[src/rtl/ecap5_dproc_pkg.sv]
// Shared types for the ECAP5-DPROC load/store path: access sizes and the
// load/store FSM state encoding.
package ecap5_dproc_pkg;

  typedef enum logic [1:0] {
    MEM_BYTE = 2'd0,
    MEM_HALF = 2'd1,
    MEM_WORD = 2'd2
  } mem_size_t;

  typedef enum logic [1:0] {
    IDLE    = 2'd0,
    REQUEST = 2'd1,
    WAIT    = 2'd2
  } lsm_state_t;

endpackage

[src/rtl/lsm_align.sv]
// Byte-lane helper for the load/store stage: lane select, store data
// replication and load extraction with sign/zero extension.
// Size 3 is reserved and handled as a word. Misaligned halves/words are
// aligned down by ignoring the low offset bits.
module lsm_align
  import ecap5_dproc_pkg::*;
(
  input  logic [1:0]  size,
  input  logic [1:0]  offset,
  input  logic        sext,
  input  logic [31:0] store_data,
  input  logic [31:0] load_raw,
  output logic [3:0]  sel,
  output logic [31:0] store_rep,
  output logic [31:0] load_data
);

  logic [31:0] shifted;

  // Lane mapping per access size; words use the raw bus data unchanged
  always_comb begin
    sel       = 4'b1111;
    store_rep = store_data;
    shifted   = load_raw;
    load_data = shifted;
    case (size)
      MEM_BYTE: begin
        sel       = 4'b0001 << offset;
        store_rep = {4{store_data[7:0]}};
        shifted   = load_raw >> {offset, 3'b000};
        load_data = {{24{sext & shifted[7]}}, shifted[7:0]};
      end
      MEM_HALF: begin
        sel       = 4'b0011 << {offset[1], 1'b0};
        store_rep = {2{store_data[15:0]}};
        shifted   = load_raw >> {offset[1], 4'b0000};
        load_data = {{16{sext & shifted[15]}}, shifted[15:0]};
      end
      default: ;
    endcase
  end

endmodule

[src/rtl/lsm.sv]
// Load/store memory stage: passes ALU results to write-back with one cycle
// of latency and runs one pipelined Wishbone transaction per load/store.
// Optional build macro LSM_MISALIGN_EXC_EN: misaligned accesses raise an
// exception (misaligned_o, exc_addr_o) instead of being aligned down.
module lsm
  import ecap5_dproc_pkg::*;
(
  input  logic        clk_i,
  input  logic        rst_i,
  input  logic        input_valid_i,
  output logic        input_ready_o,
  input  logic        enable_i,
  input  logic        write_i,
  input  logic        sext_i,
  input  logic [1:0]  size_i,
  input  logic [31:0] addr_i,
  input  logic [31:0] data_i,
  input  logic        reg_write_i,
  input  logic [4:0]  reg_addr_i,
  output logic        output_valid_o,
  output logic        reg_write_o,
  output logic [4:0]  reg_addr_o,
  output logic [31:0] reg_data_o,
  output logic [31:0] wb_adr_o,
  input  logic [31:0] wb_dat_i,
  output logic [31:0] wb_dat_o,
  output logic        wb_we_o,
  output logic [3:0]  wb_sel_o,
  output logic        wb_stb_o,
  input  logic        wb_ack_i,
  output logic        wb_cyc_o,
  input  logic        wb_stall_i
`ifdef LSM_MISALIGN_EXC_EN
  ,
  output logic        misaligned_o,
  output logic [31:0] exc_addr_o
`endif
);

  lsm_state_t  state, state_next;
  logic        accept, mem_go;
  logic [1:0]  size_p1, off_p1;
  logic        sext_p1, we_p1, rw_p1;
  logic [4:0]  rd_p1;
  logic [1:0]  al_size, al_off;
  logic        al_sext;
  logic [3:0]  al_sel;
  logic [31:0] al_wdat, al_rdat;

  assign accept = input_valid_i && input_ready_o;

`ifdef LSM_MISALIGN_EXC_EN
  logic misaligned;
  assign misaligned = ((size_i == MEM_HALF) && addr_i[0]) ||
                      (size_i[1] && (addr_i[1:0] != 2'b00));
  assign mem_go = accept && enable_i && !misaligned;
`else
  assign mem_go = accept && enable_i;
`endif

  // In IDLE the aligner shapes the incoming request; afterwards it decodes
  // the read data using the fields latched at accept time.
  assign al_size = (state == IDLE) ? size_i     : size_p1;
  assign al_off  = (state == IDLE) ? addr_i[1:0] : off_p1;
  assign al_sext = (state == IDLE) ? sext_i     : sext_p1;

  lsm_align u_align (
    .size       (al_size),
    .offset     (al_off),
    .sext       (al_sext),
    .store_data (data_i),
    .load_raw   (wb_dat_i),
    .sel        (al_sel),
    .store_rep  (al_wdat),
    .load_data  (al_rdat)
  );

  // Next-state logic: one request phase, one wait-for-ack phase
  always_comb begin
    state_next = state;
    case (state)
      IDLE:    if (mem_go)      state_next = REQUEST;
      REQUEST: if (!wb_stall_i) state_next = WAIT;
      WAIT:    if (wb_ack_i)    state_next = IDLE;
      default:                  state_next = IDLE;
    endcase
  end

  // State register
  always_ff @(posedge clk_i or negedge rst_i) begin
    if (!rst_i) state <= IDLE;
    else        state <= state_next;
  end

  // p0 -> p1: instruction fields needed while the bus cycle is in flight
  always_ff @(posedge clk_i) begin
    if (mem_go) begin
      size_p1 <= size_i;
      off_p1  <= addr_i[1:0];
      sext_p1 <= sext_i;
      we_p1   <= write_i;
      rw_p1   <= reg_write_i;
      rd_p1   <= reg_addr_i;
    end
  end

  // Registered bus and write-back outputs
  always_ff @(posedge clk_i or negedge rst_i) begin
    if (!rst_i) begin
      input_ready_o  <= 1'b1;
      output_valid_o <= 1'b0;
      reg_write_o    <= 1'b0;
      reg_addr_o     <= 5'd0;
      reg_data_o     <= 32'd0;
      wb_adr_o       <= 32'd0;
      wb_dat_o       <= 32'd0;
      wb_we_o        <= 1'b0;
      wb_sel_o       <= 4'd0;
      wb_stb_o       <= 1'b0;
      wb_cyc_o       <= 1'b0;
`ifdef LSM_MISALIGN_EXC_EN
      misaligned_o   <= 1'b0;
      exc_addr_o     <= 32'd0;
`endif
    end else begin
      output_valid_o <= 1'b0;
`ifdef LSM_MISALIGN_EXC_EN
      misaligned_o   <= 1'b0;
`endif
      case (state)
        IDLE: begin
          if (accept) begin
            if (!enable_i) begin
              output_valid_o <= 1'b1;
              reg_write_o    <= reg_write_i;
              reg_addr_o     <= reg_addr_i;
              reg_data_o     <= data_i;
            end
`ifdef LSM_MISALIGN_EXC_EN
            else if (misaligned) begin
              output_valid_o <= 1'b1;
              reg_write_o    <= 1'b0;
              reg_addr_o     <= reg_addr_i;
              reg_data_o     <= 32'd0;
              misaligned_o   <= 1'b1;
              exc_addr_o     <= addr_i;
            end
`endif
            else begin
              input_ready_o <= 1'b0;
              wb_cyc_o      <= 1'b1;
              wb_stb_o      <= 1'b1;
              wb_adr_o      <= {addr_i[31:2], 2'b00};
              wb_dat_o      <= al_wdat;
              wb_sel_o      <= al_sel;
              wb_we_o       <= write_i;
            end
          end
        end
        REQUEST: begin
          if (!wb_stall_i) wb_stb_o <= 1'b0;
        end
        WAIT: begin
          if (wb_ack_i) begin
            wb_cyc_o       <= 1'b0;
            input_ready_o  <= 1'b1;
            output_valid_o <= 1'b1;
            reg_write_o    <= rw_p1 && !we_p1;
            reg_addr_o     <= rd_p1;
            reg_data_o     <= we_p1 ? 32'd0 : al_rdat;
          end
        end
        default: ;
      endcase
    end
  end

endmodule

[config.mk]
export PLATFORM = ihp-sg13g2
export DESIGN_NAME = lsm
export DESIGN_NICKNAME = d
export VERILOG_FILES = /design/src/rtl/ecap5_dproc_pkg.sv /design/src/rtl/lsm_align.sv /design/src/rtl/lsm.sv
export SDC_FILE = /design/constraint.sdc
export NUM_CORES = 1
export LEC_CHECK = 0
export ABC_AREA = 1
export BUFFER_PORTS_ARGS = -buffer_cell sg13g2_buf_2
export CAP_MARGIN = 20
export CORE_ASPECT_RATIO = 0.8
export CORE_MARGIN = 22
export CORE_UTILIZATION = 52
export DETAILED_ROUTE_END_ITERATION = 10
export GPL_TIMING_DRIVEN = 0
export PLACE_DENSITY_LB_ADDON = 0.05
export SLEW_MARGIN = 20
export SYNTH_ARGS = -nofsm -noshare
export SYNTH_HDL_FRONTEND = slang
export SYNTH_SLANG_ARGS = --single-unit
export TNS_END_PERCENT = 5
[constraint.sdc]
create_clock -name clk_i -period 1.71 [get_ports clk_i]
set_clock_uncertainty 0.05 [all_clocks]
set_input_delay 0.2565 -clock clk_i [delete_from_list [all_inputs] [get_ports clk_i]]
set_output_delay 0.2565 -clock clk_i [all_outputs]
set_load 0.05 [all_outputs]
## After elaboration in Yosys (flattened, before gate mapping)

Cells that the tools add are included.

| cells by class | value |
|---|---|
| equal/unequal tests | 9 |
| shift-type cells | 4 |
| multiplexer cells | 37 |
| bitwise operators | 2 |
| reductions and logical operators | 13 |

Operator list:

| operator | number |
|---|---|
| $pmux 32 s2 | 3 |
| $mux 32 | 4 |
| $shr 32x5->16 | 1 |
| $shr 32x5->8 | 1 |
| $mux 5 | 3 |
| $mux 1 | 14 |
| $ne 2x2->1 const B | 6 |
| $reduce_and 4->1 | 3 |
| $mux 2 | 5 |
| $pmux 1 s2 | 5 |
| $pmux 5 s2 | 1 |
| $pmux 4 s2 | 1 |
| $pmux 2 s3 | 1 |
| $reduce_and 3->1 | 2 |
| $eq 2x1->1 const B | 2 |
| $logic_not 2->1 | 2 |
| $reduce_bool 2->1 | 2 |
| $shl 1x2->4 const A | 1 |
| $shl 2x2->4 const A | 1 |
| $logic_and 1x1->1 | 3 |
| $and 1x1->1 | 2 |
| $eq 2x2->1 const B | 1 |
| $logic_not 1->1 | 1 |

| storage, ports and cells | value |
|---|---|
| bits in registers | 123 |
| bits of input ports | 112 |

## Depth between registers and ports, before layout

Gate-level depths: netlist of the first run.

| logic depth | value |
|---|---|
| word-level depth | 8 |
| mapped depth | 15 |
| depth with buffers taken out | 13 |

## Modules after synthesis

A second synthesis of the first run with hierarchy kept.

| second synthesis, totals | value |
|---|---|
| cells, all modules | 948 |
| area, all modules | 12539.3 sq um |

By module, submodules not included:

| module | instances | cells an instance | area an instance (sq um) | sequential area each (sq um) |
|---|---|---|---|---|
| lsm | 1 | 730 | 10734.0 | 6025.6 |
| lsm_align | 1 | 218 | 1805.3 | 0.0 |

## Worst setup path before layout of the first run

Ideal clock, no wire load.

| timing | value |
|---|---|
| path type | reg2reg |
| start | reg state[1] |
| end | reg reg_data_o[0] |
| setup time | 0.122 ns |
| arrival | 1.195 ns |
| slack | 0.343 ns |
| cell stages (with the launch flop) | 14 |
| period minus slack after synthesis | 1.367 ns |
| cells stage by stage | dfrbpq_1 -> nor2_2 -> buf_8 -> a21oi_2 -> nand2_2 -> nor2_2 -> buf_8 -> inv_2 -> o21ai_1 -> buf_8 -> nand2_1 -> nand3_1 -> nand2_2 -> a21oi_2 |

| on the way | value |
|---|---|
| word-level cells in the longest chain between the ends | 7 |
| elaborated cells on any way between the ends | 17 |
| classes of those cells | 5 x eq/ne; 2 x shift; 6 x mux; 4 x reduce/logical |

RTL lines:

| what | line | text |
|---|---|---|
| from (decl) | lsm.sv:40 | `lsm_state_t state, state_next;` |
| from (signal assigned) | lsm.sv:92 | `else state <= state_next;` |
| $logic_not 2->1 | lsm.sv:63, lsm.sv:64, lsm.sv:130 |  |
| $mux 2 (on tied branches) | lsm.sv:64, lsm.sv:63 |  |
| $shr 32x5->16, or another cell as far along | lsm_align.sv:36 | `shifted = load_raw >> {offset[1], 4'b0000};` |
| $pmux 32 s2 | lsm_align.sv:26 | `case (size)` |
| $mux 32 | lsm.sv:170 | `reg_data_o <= we_p1 ? 32'd0 : al_rdat;` |
| $mux 32 | lsm.sv:164 | `if (wb_ack_i) begin` |
| $pmux 32 s2 | lsm.sv:130 | `case (state)` |
| to (signal assigned) | lsm.sv:137 | `reg_data_o <= data_i;` |
| to (signal assigned) | lsm.sv:170 |  |
| to (decl) | lsm.sv:23 | `output logic [31:0] reg_data_o,` |

Several ways; a longest one is shown, not always the timed one. The select of a mux whose other input is x is not followed.
A chain may end at the register's enable or synchronous reset.

## Final worst setup path of the first run

| timing | value |
|---|---|
| start | reg state[1] |
| end | reg reg_data_o[11] |

| on the way | value |
|---|---|
| word-level cells in the longest chain between the ends | 8 |
| elaborated cells on any way between the ends | 19 |
| classes of those cells | 5 x eq/ne; 2 x shift; 7 x mux; 1 x bitwise; 4 x reduce/logical |

RTL lines:

| what | line | text |
|---|---|---|
| $logic_not 2->1 | - |  |
| $mux 2 | lsm.sv:64 | `assign al_off = (state == IDLE) ? addr_i[1:0] : off_p1;` |
| $shr 32x5->8 | lsm_align.sv:30 | `shifted = load_raw >> {offset, 3'b000};` |
| $and 1x1->1 | lsm_align.sv:31 | `load_data = {{24{sext & shifted[7]}}, shifted[7:0]};` |
| $pmux 32 s2 | lsm_align.sv:26 |  |
| $mux 32 | lsm.sv:170 |  |
| $mux 32 | lsm.sv:164 |  |
| $pmux 32 s2 | lsm.sv:130 |  |

Several ways; a longest one is shown, not always the timed one. The select of a mux whose other input is x is not followed.

==> results list, run 1 <==
* Outcome: complete, but fails checks
- Violated checks: max-fanout violations, negative setup slack
- Number of buffers inserted during clock tree synthesis: 49
- Pin count of the biggest net entering global routing: 17
- Switching power share of the total: 36.8%
* Synthesis-to-layout area growth: 43.0%
* Detailed placer's ending HPWL: 27.9 mm
- Post-route DRC: 0
* CP Cell Sequence: nor2_2 -> buf_8 -> buf_8 -> nand2_1 -> nand2_2 -> nand2_2 -> nor2b_1 -> nor2_1 -> nand2_2 -> nand3_1 -> buf_8 -> buf_8 -> buf_4 -> nand2_1 -> nand2_1 -> a22oi_1
- In this run the tool buffered the top-level ports with 220 buffer cells.
- Clock slew seen by the registers of the worst setup and hold paths: 0.02 ns
- In the final layout, the share of cells above drive strength 1 is 37.7%.
- Ys flop type: sg13g2_dfrbpq_1
- Power share of the clock group: 21.6%
- The routed design could run at a clock period as short as 1.76 ns.
* Worst Path Max Fanout: 8
* Placer Congestion: 0.577
- In this run the number of H-tree levels came out at 5.
- For this run, the number of Yosys warnings is 1.
- For this run the aggregate overflow at the end of global routing stands at 0.
- In this run the cell area measured after placement is 13700 um2.
- In this run the static leakage power is 0.457 uW.
- Antenna violations before repair: 0
- The flow inserted 0 tap cells.
- Standard cell with the maximum stage delay on the critical path: sg13g2_dfrbpq_2
* Count of final hold-check violations: 0
- After detailed routing, the average wire length per cell comes to 34.1 um.
- For this configuration, the core starts out at a cell density of 53.3%.
- DIE AREA: 36500 um2
* Arr. time, crit path: 1.94 ns
* Synthesized flop and latch total: 123
* Number of clock sinks: 123
- Final cycle utilization of the critical path: 103%
- Start-to-end type of the worst setup path: flop to flop
* Ratio of total power to cell area: 1130 nW/um2
- After layout, the worst setup slack is -0.0486 ns.
- The routed layout has 6312 vias.
- Dpl ws: -0.501 ns
- At the pin with the least slew margin, the transition time is 0.288 ns.
- The first global-routing pass estimated 49.7 mm of wire.
* Count of nets after finishing: 1155
- Required arrival time at the worst endpoint: 1.89 ns
- Max Transition Viols Final: 0
- Number of top-level pins: 223
* Post-route cell area: 16000 um2
- Startpoint Class: flop
* Synth Area per Inst: 17.0 um2
- Synthesized cell area: 11200 um2
- Share of power burned in combinational logic: 43.9%
* Detailed-routing iteration count for the pre-antenna-repair pass: 5
- In the post-synthesis netlist, the cell with the most instances is sg13g2_dfrbpq_1.
* Clock Latency Late Sink: 0.37 ns
- 0 antenna diodes ended up in the layout.
* Final setup violation count: 17
- Via count of the first global-routing pass: 6474
- Cell row count: 34
- DRT iter0 DRCs: 393
- After detailed routing, the number of vias per cell comes to 6.03.
- Per report_power, the sequential group accounts for 34.5% of the total.
- Of the post-synthesis cell area, the dominant cell type holds 53.7%.
- Post-DRT Antenna Nets: 0
- The worst pin sits at a relative slew slack of 88.5%.
* Maximum clock frequency: 0.569 GHz
* Cells after synthesis: 661
- Setup repair after global routing missed its margin: true
- Number of max-fanout violations in the final report: 1
* Overall die height: 175 um
* Peak ir drop on the vdd network: 16.4 mV
* Total routing resource utilization after global routing: 12.4%
- Summing the sequential cell areas from Yosys gives 53.7% of the chip area.
* Standard cell core area: 21000 um2
* Total net switching power: 6640 uW
- Summed over all instances, the cell type with the most area after synthesis is sg13g2_dfrbpq_1.
* TritonCTS clock tree: done
- Counting instances in the post-synthesis netlist gives the leading cell types as sg13g2_dfrbpq_1, sg13g2_nand2_1, sg13g2_a21oi_1.
- # Max-Cap Violations: 0
- Horiz. Die Dim: 208 um
- The cell sitting at the root of the clock tree is a sg13g2_buf_8.
- The min-delay analysis places its worst path in the category primary input to flop.
- Bufs on Longest Clock Path: 3
* Max stage delay on crit path: 0.19 ns
- PnR Total Power: 18100 uW
- The worst setup path is captured at a flop.
- Post-synth cell types: 27
- Total routed wirelength: 35.7 mm
* Top cell by count, worst path: sg13g2_buf_8
- Utilization after layout: 76.2%
* P_int: 11400 uW
- By area the synthesized netlist is led by sg13g2_dfrbpq_1, sg13g2_nand2_1, sg13g2_a21oi_1.
-- flip-flops by register name (all words and copies together) (netlist names) --
register	flops
state	2
reg_write_o	1
size_p1	2
wb_sel_o	4
wb_we_o	1
input_ready_o	1
reg_addr_o	5
off_p1	2
we_p1	1
wb_cyc_o	1
wb_stb_o	1
wb_dat_o	32
reg_data_o	32
wb_adr_o	30
rw_p1	1
rd_p1	5
output_valid_o	1
sext_p1	1
-- layout make-up --
type / count / area, um2
fillers: 898 / 5000
flip-flops and latches: 123 / 6030
plain buffers: 42 / 577
multi-input cells: 428 / 4300
inverters: 65 / 388
tie cells: 14 / 102
clock buffers: 49 / 1500
repair buffers: 320 / 3100
clock inverters: 5 / 27.2
-- metal layers --
| metal | vias to the layer above | GRT usage, % | wire (um) |
|---|---|---|---|
| Metal1 | 3077 | - | - |
| Metal2 | 2992 | 28.4 | 17100 |
| Metal3 | 243 | 22.0 | 17100 |
| Metal4 | 0 | 0 | 1500 |
| Metal5 | - | 0 | 0 |
-- placed cells by master, fill, tap and decap left out --
cell,netlist,layout
sg13g2_buf_2,8,239
sg13g2_dfrbpq_1,123,121
sg13g2_nand2_1,109,91
sg13g2_buf_1,16,79
sg13g2_a21oi_1,79,71
sg13g2_inv_1,59,63
sg13g2_buf_8,15,54
sg13g2_a22oi_1,48,48
sg13g2_nor2_1,41,40
sg13g2_mux2_1,37,37
sg13g2_nand2_2,17,35
sg13g2_o21ai_1,26,26
sg13g2_nand3_1,25,25
sg13g2_a21oi_2,13,21
sg13g2_buf_16,0,19
sg13g2_tiehi,1,12
sg13g2_buf_4,2,9
sg13g2_dlygate4sd3_1,0,9
sg13g2_nor2_2,7,8
sg13g2_nand2b_1,8,8
sg13g2_nor2b_1,6,6
sg13g2_a21o_1,6,6
sg13g2_a221oi_1,4,4
sg13g2_inv_2,3,3
sg13g2_inv_4,2,3
sg13g2_nor3_1,2,2
sg13g2_dlygate4sd2_1,2,2
sg13g2_tielo,1,2
sg13g2_dfrbpq_2,0,2
sg13g2_inv_8,1,1
-- through the flow --
| stage | setup TNS [ns] | std cells | hold WS [ns] |
|---|---|---|---|
| 2_1_floorplan | 0 | 673 | 0.216 |
| 3_3_place_gp | -17.20 | 893 | 0.225 |
| 3_5_place_dp | -22.78 | 952 | 0.228 |
| 4_1_cts | -0.0315 | 1014 | 0.00215 |
| 5_1_grt | -2.58 | 1046 | 0.00130 |
| 6_report | -0.386 | 1046 | 0.0316 |
-- path summary, 6_finish.rpt --
path / start / end / slack (ns) / depth (start not counted)
max reg2reg: state[1] / reg_data_o[11] / -0.05 / 16
min reg2reg: wb_dat_o[9] / wb_dat_o[9] / 0.24 / 2
min in group asynchronous: rst_i / wb_sel_o[3] / 0.29 / 2
min: addr_i[13] / wb_adr_o[13] / 0.03 / 2
max: state[1] / reg_data_o[11] / -0.05 / 16
max in group asynchronous: rst_i / reg_addr_o[0] / 0.56 / 5
-- power groups by stage --
stage,Sequential [uW],Combinational [uW],Clock [uW]
global placement,6200,6640,0
finish,6230,7920,3910
floorplan,8150,2770,0
global route,6330,8350,4070
CTS,6240,7230,3910
detailed placement,6240,7040,0
-- kinds of logic after synthesis --
kind of cell / after synthesis / share of synthesized area [%]
flip-flops: 123 / 53.7
AO/OA/AOI/OAI: 176 / 16.0
other: 2 / 0.129
AND/OR/NAND/NOR: 215 / 15.4
buffers and inverters: 108 / 8.77
multiplexers: 37 / 5.99
-- what timing repair did --
item,in CTS,in global routing
gates resized for setup,34,50
endpoints found under the hold margin,2,7
setup buffers,6,26
hold buffers,2,7
pin swaps,2,19
endpoints found under the setup margin,77,65
-- critical path: cells and delay by family (launching register included) --
kind                   cells  cell delay (ns)
flip-flops                 1             0.19
AO/OA/AOI/OAI              1             0.09
buffers and inverters      5             0.47
AND/OR/NAND/NOR           10             0.80
(Power assumes the default switching activity.)
==> inputs of run 2 (changes only) <==
Settings changed: TNS_END_PERCENT 5 to 50.
==> run 2 against run 1 <==
Effect of this change:
- the run still ends with max-fanout violations, negative setup slack unresolved
- highest routed layer is now Metal5
- combinational power hardly changed
- first-iteration DRC count fell by 2.3%
- critical endpoint unchanged
- via count grew 0.60%
- worst setup slack better by 0.039 ns
- critical path type unchanged
- largest power group unchanged
- global-route usage unchanged
- non-clock buffer count is 1 higher
- core utilization grew 0.13 points
- final cell count barely moved
==> results list, run 2 (synthesis gave the netlist of run 1 again) <==
- Start-to-end type of the worst setup path: flop to flop (unchanged)
* # placed instances: 952 (unchanged)
- Outcome: complete, but fails checks (unchanged)
- Horiz. Die Dim: 208 um (unchanged)
* TAP cells: 0 (unchanged)
- The wire length on Metal3 is 17.1 mm (about the same).
- The total of endpoints with negative setup slack in the final report came to 1 (was 17).
- First-pass GRT wire length: 49.7 mm (unchanged)
* Count of nets after finishing: 1156 (was 1155)
* Proportion of power drawn by flip-flops and latches: 34.5% (about the same)
- The number of max-fanout violations in the final report came to 1 (unchanged).
- The worst hold-check path type is primary input to flop (unchanged).
* Arr. time, crit path: 1.91 ns (was 1.94 ns)
* Initial core utilization: 53.3% (unchanged)
- Switching power share of the total: 36.8% (about the same)
- The worst-skew pair later-pin latency was 0.37 ns (about the same).
- Worst Path Max Fanout: 8 (unchanged)
- Utilization after layout: 76.3% (was 76.2%)
- The cell area power density was 1130 nW/um2 (about the same).
- # Max-Cap Violations: 0 (unchanged)
* Average wire length per cell after detail routing: 34.1 um (about the same)
* Placed instance area: 13700 um2 (unchanged)
- The initial detailed-routing violation count is 384 (was 393).
- The static leakage power was 0.457 uW (about the same).
* Worst-case setup margin in the final layout: -0.00996 ns (was -0.0486 ns)
* Routed via count divided by cell count: 6.06 (was 6.03)
- Largest registers: reg_data_o: 32 flops, wb_dat_o: 32 flops, wb_adr_o: 30 flops (unchanged)
* Max Transition Viols Final: 0 (unchanged)
- The count of endpoints failing hold in the final timing report is 0 (unchanged).
- Length of routed Metal4 wiring: 1.50 mm (about the same)
- DR vias: 6350 (was 6312)
* Detailed-routing iteration count for the pre-antenna-repair pass: 5 (unchanged)
- The final weighted congestion in routability-driven placement was 0.577 (unchanged).
- The final global-route overflow total was 0 (unchanged).
- The transition time at the pin with the least slew margin is 0.297 ns (was 0.288 ns).
- P_int: 11400 uW (about the same)
- Kind of capture point of the worst setup path: flop (unchanged)
* Total routing resource utilization after global routing: 12.4% (unchanged)
* Violated checks: max-fanout violations, negative setup slack (unchanged)
- The number of buffers inserted during clock tree synthesis came to 49 (unchanged).
* Cell Count, Final, Fillers Out: 1047 (was 1046)
- The post-route fraction of the period consumed by the critical path came to 101% (was 103%).
- Most frequent cells in the layout: sg13g2_buf_2, sg13g2_dfrbpq_1, sg13g2_nand2_1 (unchanged).
* Antenna violations before repair: 0 (unchanged)
- Setup repair after global routing missed its margin: true (unchanged).
- The count of cells along the worst register-to-register path is 16 (unchanged).
- The routed length on Metal2 was 17.1 mm (about the same).
- Bufs on Longest Clock Path: 3 (unchanged)
* Total number of H-tree levels: 5 (unchanged)
* Leading cell type in the layout, fill and taps excluded: sg13g2_buf_2 (unchanged)
- Total net switching power: 6650 uW (was 6640 uW)
* Standard cell core area: 21000 um2 (unchanged)
- The final critical-path required period came to 1.72 ns (was 1.76 ns).
- Pin count of the biggest net entering global routing: 17 (unchanged)
- The post-detailed-route DRC marker count came to 0 (unchanged).
- The residual antenna-violating net count after detailed routing came to 0 (unchanged).
- The half-perimeter wire length of the detailed placement result came to 27.9 mm (unchanged).
- The placement row count is 34 (unchanged).
* Peak ir drop on the vdd network: 15.3 mV (was 16.4 mV)
- Total routed wirelength: 35.7 mm (about the same)
- TritonCTS clock tree: done (unchanged)
- The clock transition at the register clock pins on the worst setup and hold paths after CTS is 0.02 ns (about the same).
* Antenna cell count: 0 (unchanged)
- Required arrival time at the worst endpoint: 1.90 ns (was 1.89 ns)
* Via count of the first global-routing pass: 6477 (was 6474)
- The synthesis-to-finish area growth came to 43.2% (was 43.0%).
- Share of layout cells above drive strength 1: 37.9% (was 37.7%)
- Number of top-level pins: 223 (unchanged)
- The highest achievable clock rate was 0.581 GHz (was 0.569 GHz).
- The max-slew headroom at the worst pin was 88.1% (was 88.5%).
- The post-placement worst setup slack is -0.501 ns (unchanged).
- The number of clock sinks seen by CTS was 123 (unchanged).
* Post-route cell area: 16100 um2 (was 16000 um2)
- The die outline area was 36500 um2 (unchanged).
* WHS Path Cells: 2 (unchanged)
- Overall die height: 175 um (unchanged)
- The share of total power in the clock network was 21.6% (about the same).
- CTS Root Cell: sg13g2_buf_8 (unchanged)
* Startpoint Class: flop (unchanged)
- Quantity of I/O buffers inserted on ports: 220 (unchanged)
* Share of power burned in combinational logic: 44.0% (was 43.9%)
-- run 2: changes by cell type in the layout (fill, tap and decap cells not counted), sizes merged --
cell / change
buf: +1
-- run 2: repair_timing --
action	4_1_cts	5_1_grt
resized for setup	34	54
setup endpoints to repair	77	65
pin swaps	2	21
hold endpoints to repair	2	7
setup buffers	6	27
hold buffers	2	7
-- run 2: layer usage --
metal | GRT usage (%) | vias to the layer above | share of wire [%]
Metal3 | 22.0 | 260 | 48
Metal5 | 0 | - | 0.21
Metal4 | 0 | 4 | 4.2
Metal2 | 28.4 | 3006 | 48
Metal1 | - | 3080 | -
-- run 2: layout make-up --
cell class	instances	area (um2)
buffer	42	577
clock buffer	49	1500
clock inverter	5	27.2
fill	896	4980
inverter	65	388
multi-input combinational	428	4310
sequential	123	6030
tie	14	102
timing repair buffer	321	3120
-- run 2: power by group through the flow --
stage | sequential [uW] | combinational (uW) | clock (uW)
floorplan | 8150 | 2770 | 0
global placement | 6200 | 6640 | 0
detailed placement | 6240 | 7040 | 0
CTS | 6240 | 7230 | 3910
global route | 6330 | 8380 | 4070
finish | 6240 | 7950 | 3900
-- run 2: worst paths after layout --
check	endpoint	from	slack (ns)
hold / removal	wb_adr_o[13]	addr_i[13]	0.03
setup / recovery	reg_data_o[11]	state[1]	-0.01
min in group asynchronous	wb_sel_o[3]	rst_i	0.31
max in group asynchronous	reg_addr_o[0]	rst_i	0.55
setup reg to reg	reg_data_o[11]	state[1]	-0.01
hold reg to reg	wb_dat_o[9]	wb_dat_o[9]	0.24
-- run 2: through the flow --
stage | TNS [ns] | total power, uW | hold slack [ns]
finish | -0.00996 | 18100 | 0.0320
global route | -1.56 | 18800 | 0.00130
CTS | -0.0315 | 17400 | 0.00215
detailed placement | -22.78 | 13300 | 0.228
global placement | -17.20 | 12800 | 0.225
floorplan | 0 | 10900 | 0.216
-- run 2: critical path, cell delays in order (launching register included) --
cell and delay [ns]:
sg13g2_dfrbpq_2 0.19, sg13g2_nor2_2 0.12, sg13g2_inv_2 0.07, sg13g2_nand2b_1 0.07, sg13g2_nand2_2 0.10, sg13g2_buf_16 0.11, sg13g2_inv_4 0.05, sg13g2_nor2_2 0.06
sg13g2_buf_2 0.09, sg13g2_nor2_2 0.06, sg13g2_buf_8 0.09, sg13g2_buf_16 0.07, sg13g2_buf_1 0.13, sg13g2_a22oi_1 0.11, sg13g2_nand2_1 0.06, sg13g2_nand2_1 0.06
sg13g2_a22oi_1 0.09
==> inputs of run 3 (changes only) <==
Settings changed: CORE_MARGIN 22 to 20, GPL_TIMING_DRIVEN 0 to not set.
==> run 3 against run 2 <==
Effect of this change:
- the run ends with max-fanout violations unresolved
- critical endpoint is now reg_data_o[26]
- core utilization decreased by 4.5 points
- non-clock buffer count fell by 42
- worst hold slack is essentially flat
- design area shrank 5.9%
- critical path depth down 2
- first-iteration DRC count fell by 19%
- global-route usage down 1.1 points
- worst setup slack improved by 0.065 ns
- clock power hardly changed
- maximum frequency up 3.9%
- die area shrank 4.2%
==> results list, run 3 (synthesis gave the netlist of run 1 again) <==
- The tap cell instance count is 0 (unchanged).
- The highest achievable clock rate is 0.604 GHz (was 0.581 GHz).
* Count of nets after finishing: 1114 (was 1156)
- The clock transition at the register clock pins on the worst setup and hold paths after CTS came to 0.02 ns (about the same).
- Antenna violations before repair: 0 (unchanged)
- The number of H-tree levels came to 5 (unchanged).
- Average wire length per cell after detail routing: 30.3 um (was 34.1 um)
* Worst Hold Margin: 0.0324 ns (was 0.0320 ns)
* DRT iter0 DRCs: 312 (was 384)
- Via count of the first global-routing pass: 6103 (was 6477)
- The effective utilization at floorplan is 53.3% (unchanged).
- The aggregate routed wire length was 30.4 mm (was 35.7 mm).
* Number of top-level pins: 223 (unchanged)
* Largest registers: reg_data_o: 32 flops, wb_dat_o: 32 flops, wb_adr_o: 30 flops (unchanged)
* CTS Root Cell: sg13g2_buf_8 (unchanged)
- The transition time at the pin with the least slew margin is 0.279 ns (was 0.297 ns).
* DR vias: 5839 (was 6350)
* Utilization after layout: 71.9% (was 76.3%)
- Standard cell core area: 21000 um2 (unchanged)
- The number of max-cap violations came to 0 (unchanged).
* Antenna cell count: 0 (unchanged)
- The residual antenna-violating net count after detailed routing was 0 (unchanged).
- The final critical-path required period came to 1.66 ns (was 1.72 ns).
* Detailed placer's ending HPWL: 24.6 mm (was 27.9 mm)
- Outcome: complete, but fails checks (unchanged)
- Routed length on Metal3: 14.6 mm (was 17.1 mm)
- The post-route fraction of the period consumed by the critical path is 96.8% (was 101%).
* Arr. time, crit path: 1.85 ns (was 1.91 ns)
- The most common cell after layout, fill and taps aside was sg13g2_buf_2 (unchanged).
- The type of destination of the critical path was a flop (unchanged).
* Number of buffers inserted during clock tree synthesis: 49 (unchanged)
- The critical path launch point type is a flop (unchanged).
- DIE AREA: 35000 um2 (was 36500 um2)
* Detailed-routing iteration count for the pre-antenna-repair pass: 5 (unchanged)
- The peak supply drop is 16.7 mV (was 15.3 mV).
- The wire length on Metal4 is 1.02 mm (was 1.50 mm).
- The max-slew headroom at the worst pin was 88.9% (was 88.1%).
- The worst-skew pair later-pin latency is 0.36 ns (was 0.37 ns).
- First-pass GRT wire length: 44.4 mm (was 49.7 mm)
- PnR Total Power: 16700 uW (was 18100 uW)
* Tightest Hold Check Type: primary input to flop (unchanged)
* Worst Path Max Fanout: 8 (unchanged)
- Post-route cell area: 15100 um2 (was 16100 um2)
* Leak pwr: 0.491 uW (was 0.457 uW)
- Placed instance area: 13400 um2 (was 13700 um2)
* Max Transition Viols Final: 0 (unchanged)
* Placer Congestion: 0.595 (was 0.577)
* Worst-case setup margin in the final layout: 0.0548 ns (was -0.00996 ns)
- Number of clock sinks: 123 (unchanged)
- The final global-route overflow total is 0 (unchanged).
- Cell row count: 34 (unchanged)
- The post-detailed-route DRC marker count was 0 (unchanged).
- The clock tree from TritonCTS was done (unchanged).
* Horiz. Die Dim: 204 um (was 208 um)
- The synthesis-to-finish area growth was 34.8% (was 43.2%).
* Quantity of I/O buffers inserted on ports: 220 (unchanged)
- The number of max-fanout violations in the final report is 1 (unchanged).
- The pin count of the biggest net entering global routing came to 17 (unchanged).
- The ratio of cells with drive above 1 in the final layout is 32.6% (was 37.9%).
- Required arrival time at the worst endpoint: 1.90 ns (about the same)
- Final setup violation count: 0 (was 1)
* Total of fill cells in the finished design: 973 (was 896)
- The cell area power density is 1100 nW/um2 (was 1130 nW/um2).
- The post-placement worst setup slack came to 0.0282 ns (was -0.501 ns).
* Overall die height: 171 um (was 175 um)
* Count of final hold-check violations: 0 (unchanged)
- Most frequent cells in the layout: sg13g2_buf_2, sg13g2_dfrbpq_1, sg13g2_nand2_1 (unchanged)
- Metal2 Routed Length: 14.8 mm (was 17.1 mm)
- The type of the worst setup path is flop to flop (unchanged).
* Total routing resource utilization after global routing: 11.4% (was 12.4%)
* Count of cells resized by post-cts repair: 0 (was 34)
- Routed via count divided by cell count: 5.81 (was 6.06)
- Violated checks: max-fanout violations (was max-fanout violations, negative setup slack)
- The maximum buffer depth of the clock tree came to 3 (unchanged).
## run 3: cell count changes in the layout (fill, tap and decap cells not counted), sizes merged
cell and delta:
buf -41, dlygate4sd2 -2, dlygate4sd3 +1
## run 3: per-stage QoR
stage | instances | setup TNS (ns)
floorplan | 673 | 0
global placement | 935 | 0
detailed placement | 935 | 0
CTS | 990 | 0
global route | 1005 | -0.0210
finish | 1005 | 0
## run 3: cell type report
type                    instances  area (um2)  area share [%]
flip-flops and latches        123        6030            39.8
multi-input cells             428        4190            27.7
clock buffers                  49        1500            9.95
inverters                      65         383            2.53
tie cells                      14         102           0.672
clock inverters                 5        27.2           0.180
repair buffers                321        2890            19.1
## run 3: timing repair
| item | 4_1_cts | 5_1_grt |
|---|---|---|
| hold endpoints to repair | 1 | 9 |
| setup buffers | 0 | 6 |
| setup endpoints to repair | 0 | 26 |
| hold buffers | 1 | 9 |
## run 3: worst paths after layout
check | startpoint | endpoint | slack, ns | cells past startpoint
setup / recovery | state[1] | reg_data_o[26] | 0.05 | 14
hold / removal | addr_i[19] | wb_adr_o[19] | 0.03 | 2
setup reg to reg | state[1] | reg_data_o[26] | 0.05 | 14
hold reg to reg | reg_addr_o[2] | reg_addr_o[2] | 0.24 | 2
max in group asynchronous | rst_i | reg_data_o[19] | 1.00 | 3
min in group asynchronous | rst_i | wb_adr_o[27] | 0.09 | 1
## run 3: layer usage
layer   global-route usage (%)  share of wire (%)  vias up
Metal1                       -                  -     2983
Metal5                       0               0.17        -
Metal4                  0.0778                3.3        5
Metal2                    26.7                 49     2684
Metal3                    19.6                 48      167
## run 3: power by group
| part | switching (uW) | internal, uW |
|---|---|---|
| combinational | 4480 | 2040 |
| clock | 1100 | 2780 |
| sequential | 481 | 5780 |
## run 3: worst max-delay path, cell delays in order (launching register included)
cell and delay, ns:
sg13g2_dfrbpq_1 0.21, sg13g2_nor2_2 0.11, sg13g2_buf_2 0.15, sg13g2_nand2_1 0.07, sg13g2_o21ai_1 0.08, sg13g2_nand2_2 0.11
sg13g2_nor2b_1 0.08, sg13g2_nor2_1 0.05, sg13g2_nand2_2 0.04, sg13g2_nand3_1 0.12, sg13g2_buf_4 0.13, sg13g2_buf_1 0.13
sg13g2_nand3_1 0.06, sg13g2_nand2_1 0.08, sg13g2_a21oi_2 0.06
